$ cat config.mk
export PLATFORM = ihp-sg13g2
export DESIGN_NAME = sync_fifo_param
export DESIGN_NICKNAME = d
export VERILOG_FILES = /design/src/rtl/sync_fifo_param.sv
export SDC_FILE = /design/constraint.sdc
export NUM_CORES = 1
export LEC_CHECK = 0
export BUFFER_PORTS_ARGS = -buffer_cell sg13g2_buf_4
export CAP_MARGIN = 20
export CORE_MARGIN = 20
export CORE_UTILIZATION = 55
export CTS_CLUSTER_DIAMETER = 100
export DETAILED_ROUTE_END_ITERATION = 12
export GPL_TIMING_DRIVEN = 0
export MAX_ROUTING_LAYER = Metal4
export PLACE_DENSITY = 0.86
export SKIP_LAST_GASP = 1
export SLEW_MARGIN = 20
export SYNTH_ARGS = -nofsm -noshare
export SYNTH_HDL_FRONTEND = slang
export SYNTH_SLANG_ARGS = --single-unit
$ cat constraint.sdc
create_clock -name clk -period 2 [get_ports clk]
set_clock_uncertainty 0.15 [all_clocks]
set_input_delay 0.3 -clock clk [delete_from_list [all_inputs] [get_ports clk]]
set_output_delay 0.3 -clock clk [all_outputs]
set_load 0.01 [all_outputs]
$ cat src/rtl/sync_fifo_param.sv
// sync_fifo_param: single-clock FIFO with registered read data and occupancy flags
//
// Ports:
//   clk, rst         rising-edge clock, synchronous active-high reset
//   wdata, winc      write data and write request
//   wfull, walmost   full flag and count >= AFULL_TH
//   rinc             read request
//   rdata, rvalid    registered read data; rvalid marks the cycle after an accepted read
//   rempty, ralmost  empty flag and count <= AEMPTY_TH
//   count            occupancy, 0..DEPTH
//   overflow,        sticky error flags, present only when SYNC_FIFO_ERR_EN is defined
//   underflow
module sync_fifo_param #(
    parameter int DSIZE     = 8,
    parameter int ASIZE     = 4,
    parameter int AFULL_TH  = 12,
    parameter int AEMPTY_TH = 2
) (
    input  logic             clk,
    input  logic             rst,
    input  logic [DSIZE-1:0] wdata,
    input  logic             winc,
    output logic             wfull,
    output logic             walmost,
    input  logic             rinc,
    output logic [DSIZE-1:0] rdata,
    output logic             rvalid,
    output logic             rempty,
    output logic             ralmost,
`ifdef SYNC_FIFO_ERR_EN
    output logic             overflow,
    output logic             underflow,
`endif
    output logic [ASIZE:0]   count
);
    localparam int DEPTH = 1 << ASIZE;
    logic [DSIZE-1:0] mem [DEPTH];
    logic [ASIZE:0] wptr, rptr;
    logic we, re;
    // Flags come only from the registered count, so no path from winc/rinc reaches them.
    assign wfull   = count == (ASIZE+1)'(DEPTH);
    assign rempty  = count == '0;
    assign walmost = count >= (ASIZE+1)'(AFULL_TH);
    assign ralmost = count <= (ASIZE+1)'(AEMPTY_TH);
    assign we = winc & ~wfull & ~rst;
    assign re = rinc & ~rempty & ~rst;
    // Memory is not reset.
    always_ff @(posedge clk) begin
        if (we) mem[wptr[ASIZE-1:0]] <= wdata;
    end
    always_ff @(posedge clk) begin
        if (rst) begin
            wptr   <= '0;
            rptr   <= '0;
            count  <= '0;
            rdata  <= '0;
            rvalid <= 1'b0;
        end else begin
            rvalid <= re;
            if (we) wptr <= wptr + 1'b1;
            if (re) begin
                rptr  <= rptr + 1'b1;
                rdata <= mem[rptr[ASIZE-1:0]];
            end
            count <= count + {{ASIZE{1'b0}}, we} - {{ASIZE{1'b0}}, re};
        end
    end
`ifdef SYNC_FIFO_ERR_EN
    always_ff @(posedge clk) begin
        if (rst) begin
            overflow  <= 1'b0;
            underflow <= 1'b0;
        end else begin
            overflow  <= overflow | (winc & wfull);
            underflow <= underflow | (rinc & rempty);
        end
    end
`endif
endmodule

; ---- After elaboration in Yosys (flattened, before gate mapping)
; Memory sizes are Yosys's and may differ from the RTL's. A register that Yosys moved wholly into a read port is not among the register bits.
; Index checks and enable logic that the tools add are counted.
[totals]
n_memories = 1
ram_bits = 128
reg_bits = 16
output_inout_bits = 18
[classes]
bitwise = 7
eq_ne = 1
mux = 2
n_addsub = 4
order_cmp = 2
n_reduce_logical = 1
[mem_list]
columns = name, depth, word_bits, read_ports, rd_ports_with_merged_regs, write_ports, line_no
row1 = mem, 16, 8, 1, 1, 1, 37  ; logic [DSIZE-1:0] mem [DEPTH];
[ops]
columns = operator, count
row1 = "adder 5 x 1 -> 5 bit, second input constant", 2
row2 = adder 5 x 1 -> 5 bit, 1
row3 = "equality test 5 bit, second input constant", 1
row4 = ">= comparator 5 x 4 -> 1 bit, second input constant", 1
row5 = "<= comparator 5 x 2 -> 1 bit, second input constant", 1
row6 = logical NOT 5 bit, 1
row7 = subtractor 5 x 1 -> 5 bit, 1
row8 = AND 1 bit, 4
row9 = inverter 1 bit, 3
row10 = two-way mux 1 bit, 2

; ---- Longest topological paths before layout
[logic_depth]
word_depth = 6
ltp_mapped = 7

; ---- Least setup slack after synthesis
; No wires, ideal clock.
[synth_timing]
path_kind = register -> register
start = register count[1]
end = memory mem[0][0]
path_buffers = 3
setup_ps = 122
t_arrival_ps = 1046
slack_ps = 682
path_stages_with_launch = 8
required_time_ps = 1728
cell_sequence = dfrbpq_1 > buf_16 > nor4_2 > a21oi_2 > buf_8 > nand3_1 > buf_8 > mux2_1
[synth_via]
elab_chain_len = 6
[synth_lines]
columns = item, line_no
row1 = from (decl), 34  ; output logic [ASIZE:0] count
row2 = from (signal assigned), 65  ; count <= count + {{ASIZE{1'b0}}, we} - {{ASIZE{1'b0}}, re};
row3 = equality test 5 bit, 41  ; assign wfull = count == (ASIZE+1)'(DEPTH);
row4 = inverter 1 bit, 45  ; assign we = winc & ~wfull & ~rst;
row5 = AND 1 bit (2 in series), 45
row6 = two-way mux 1 bit, 49  ; if (we) mem[wptr[ASIZE-1:0]] <= wdata;
row7 = two-way mux 1 bit (implied by the code), 49
row8 = to (decl), 37
; Every way passes these cells.

==> flow_metrics.env <==
export IMPL_clk_pin_slew_ns=0.03
export IMPL_start_util_pct=56.6
export IMPL_cts_htree_levels=5
export IMPL_fmax_mhz=559
export IMPL_grt_pass1_vias=5150
export IMPL_grt_start_max_net_pins=17
export IMPL_critical_path_endpoint="rdata[4]"
export IMPL_rsz0062_at_grt="no"
export IMPL_hold_violations=0
export IMPL_clock_root_buffer="buf_8"
export IMPL_synth_avg_cell_area_um2=25.5
export IMPL_arrival_ns=1.88
export IMPL_finish_instance_area_um2=16500
export IMPL_cap_violations=0
export IMPL_syn_inst=520
export IMPL_hold_path_class="input pin to flop"
export IMPL_vdd_ir_drop_max_uv=6420
export IMPL_post_route_min_period_ns=1.79
export IMPL_die_height_um=195
export IMPL_drtPass1Iterations=4
export IMPL_drive_above_1_share_pct=15.2
export IMPL_synth_cell_types=36
export IMPL_ys_seq_area_share_pct=55.4
export IMPL_slew_headroom_pct=74.6
export IMPL_drt_iter0_markers=389
export IMPL_yosys_area_top_type_share_pct=55.4
export IMPL_num_io_pins=30
export IMPL_diodes=0
export IMPL_synthTopCellsByArea="dfrbpq_1 (55%), mux2_1 (18%), mux4_1 (9.2%)"
export IMPL_hold_ws_ns=0.0588
export IMPL_comb_power_share_pct=6.8
export IMPL_crit_path_start="rptr[2]"
export IMPL_crit_required_ns=2.09
export IMPL_synthesis_area_um2=13300
export IMPL_hold_depth=3
export IMPL_final_min_period_over_clock_period_pct=89.4
export IMPL_ant_nets=0
export IMPL_worstMarginPinSlew_ns=0.637
export IMPL_timing_rr_start="rptr[2]"
export IMPL_reg2reg_slack_ns=0.21
export IMPL_cp_start_kind="flop"
export IMPL_drv_slew=0
export IMPL_area_delta_synth_final_pct=24.5
export IMPL_yosysWarnings=1
export IMPL_p_int_w=0.00707
export IMPL_p_switching_w=0.00138
export IMPL_ys_seq_elements=150
export IMPL_fin_cells=783
export IMPL_placed_cell_area_um2=14800
export IMPL_final_core_util_pct=70.5
export IMPL_run_status="finished with violations"
export IMPL_nets=787
export IMPL_insertion_delay_ns=0.37
export IMPL_synth_top_area_cell="dfrbpq_1"
export IMPL_violations="max-fanout violations"
export IMPL_routedWlPerCell_um=33.2
export IMPL_portBuffers=19
export IMPL_grt_pass1_wl_um=39300
export IMPL_fp_dieArea_um2=38100
export IMPL_vias=4886
export IMPL_dp_cells=716
export IMPL_switching_share_pct=16.3
export IMPL_core_area_um2=23400
export IMPL_track_usage_pct=12.8
export IMPL_fillCellCount=922
export IMPL_drv_fanout=1
export IMPL_clock_sinks=150
export IMPL_cts_buffers_inserted=49
export IMPL_gp_congestion=0.618
export IMPL_power_frac_clock_pct=40.7
export IMPL_antenna_found_initial=0
export IMPL_cp_max_fo=8
export IMPL_cts_path_max_buffers=3
export IMPL_rows=40
export IMPL_drc=0
export IMPL_wl_um=26000
export IMPL_p_leak_nw=577
export IMPL_finalSetupViolCount=0
export IMPL_gr_total_overflow=0
export IMPL_p_per_area_nw_per_um2=511
export IMPL_seqPwrFrac_pct=52.5
export IMPL_n_tap_cell=0
export IMPL_endpoint_kind="flop"
export IMPL_vias_per_cell=6.24
export IMPL_cts_tree="built"
export IMPL_dpl_hpwl_um=17600
export IMPL_worstSetupPathType="flop to flop"
export IMPL_fin_tns_setup_ns=0
export IMPL_worstRegToRegCells=7
export IMPL_dieWidth_um=195
export IMPL_r2r_end="rdata[4]"
[cell usage after synthesis]
master	instances
nor3_1	9
and3_1	2
dfrbpq_1	150
tiehi	1
or3_1	3
a21oi_2	1
o21ai_1	11
nor2b_1	5
buf_4	23
nand4_1	9
nor2b_2	2
buf_8	13
buf_1	12
a21o_2	1
xnor2_1	3
nand3_1	9
a21oi_1	17
nor4_2	1
nor4_1	1
inv_1	8
or2_1	1
buf_2	6
a22oi_1	16
dlygate4sd2_1	7
a221oi_1	1
a21o_1	9
buf_16	1
or2_2	1
nor2_1	11
nand3b_1	4
mux2_1	129
nand2_1	14
nor3_2	1
nand2b_1	4
mux4_1	32
and2_1	2
[per-stage QoR]
step	total power, W	setup WS, ns
after CTS	0.00845	0.0541
final	0.00845	0.213
after detailed placement	0.00501	0.0764
after global placement	0.00497	0.523
after floorplan	0.00486	0.682
after global routing	0.00866	0.0681
[cell usage in the layout, fill, tap and decap left out, types with 11 or more instances in the layout]
cell type and count:
buf_8 46, buf_16 17, inv_1 18, tiehi 150
buf_1 39, mux4_1 32, buf_4 42, nor2_1 11
a22oi_1 16, a21oi_1 17, nand2_1 14, dfrbpq_1 150
mux2_1 129, o21ai_1 11
[critical path, cell delays in order (launching register included)]
cell      delay (ns)
dfrbpq_1        0.18
buf_4           0.16
buf_4           0.14
buf_1           0.36
mux4_1          0.35
a22oi_1         0.12
a21o_1          0.14
a21oi_1         0.07
[repair_timing]
item                       in CTS  in global routing
resized for setup               0                  1
setup endpoints to repair       0                  7
hold endpoints to repair       41                  0
hold buffers                    8                  0
setup buffers                   0                  0
[registers in the layout (all words and copies together) (netlist names)]
| name | count |
|---|---|
| wptr | 4 |
| rvalid | 1 |
| mem | 128 |
| count | 5 |
| rdata | 8 |
| rptr | 4 |
[cell type report]
class	count	area [um2]	share of cell area (%)
flip-flops and latches	150	7350	44.5
multi-input cells	299	4940	29.9
clock buffers	49	1500	9.10
tie cells	150	1090	6.59
plain buffers	62	929	5.62
repair buffers	55	611	3.70
clock inverters	10	54.4	0.329
inverters	8	43.5	0.264
[worst min path at each step]
| stage | endpoint | slack [ns] | startpoint |
|---|---|---|---|
| final | count[1] | 0.06 | winc |
| after global routing | count[1] | 0.04 | winc |
| after CTS | count[1] | 0.04 | winc |
| after detailed placement | rdata[6] | 0.14 | rdata[6] |
| after global placement | rdata[0] | 0.14 | rdata[0] |
| after floorplan | mem[10][3] | 0.15 | mem[10][3] |
[cell families (layout without fill, tap and decap cells)]
family	Yosys count	count (layout)	synth area share (%)
AO/OA/AOI/OAI	56	56	4.41
AND/OR/NAND/NOR	79	79	5.66
other	1	150	0.0547
flip-flops	150	150	55.4
multiplexers	161	161	26.8
buffers and inverters	70	184	7.33
XOR/XNOR	3	3	0.328
[layer usage]
metal / track usage [%] / vias to the layer above / wire length [um]
Metal3: 13.7 / 163 / 10800
Metal1: - / 2422 / -
Metal4: 0.754 / 0 / 1420
Metal2: 23.7 / 2301 / 13700
Metal5: - / - / 0
[power groups by stage]
stage                     logic [W]  registers [W]  clock network, W
after global routing       0.000616        0.00444           0.00359
after detailed placement   0.000547        0.00446                 0
after global placement     0.000520        0.00445                 0
after floorplan            0.000427        0.00443                 0
final                      0.000576        0.00443           0.00344
after CTS                  0.000567        0.00443           0.00345
Note: power is estimated with default switching activity, not from simulation.
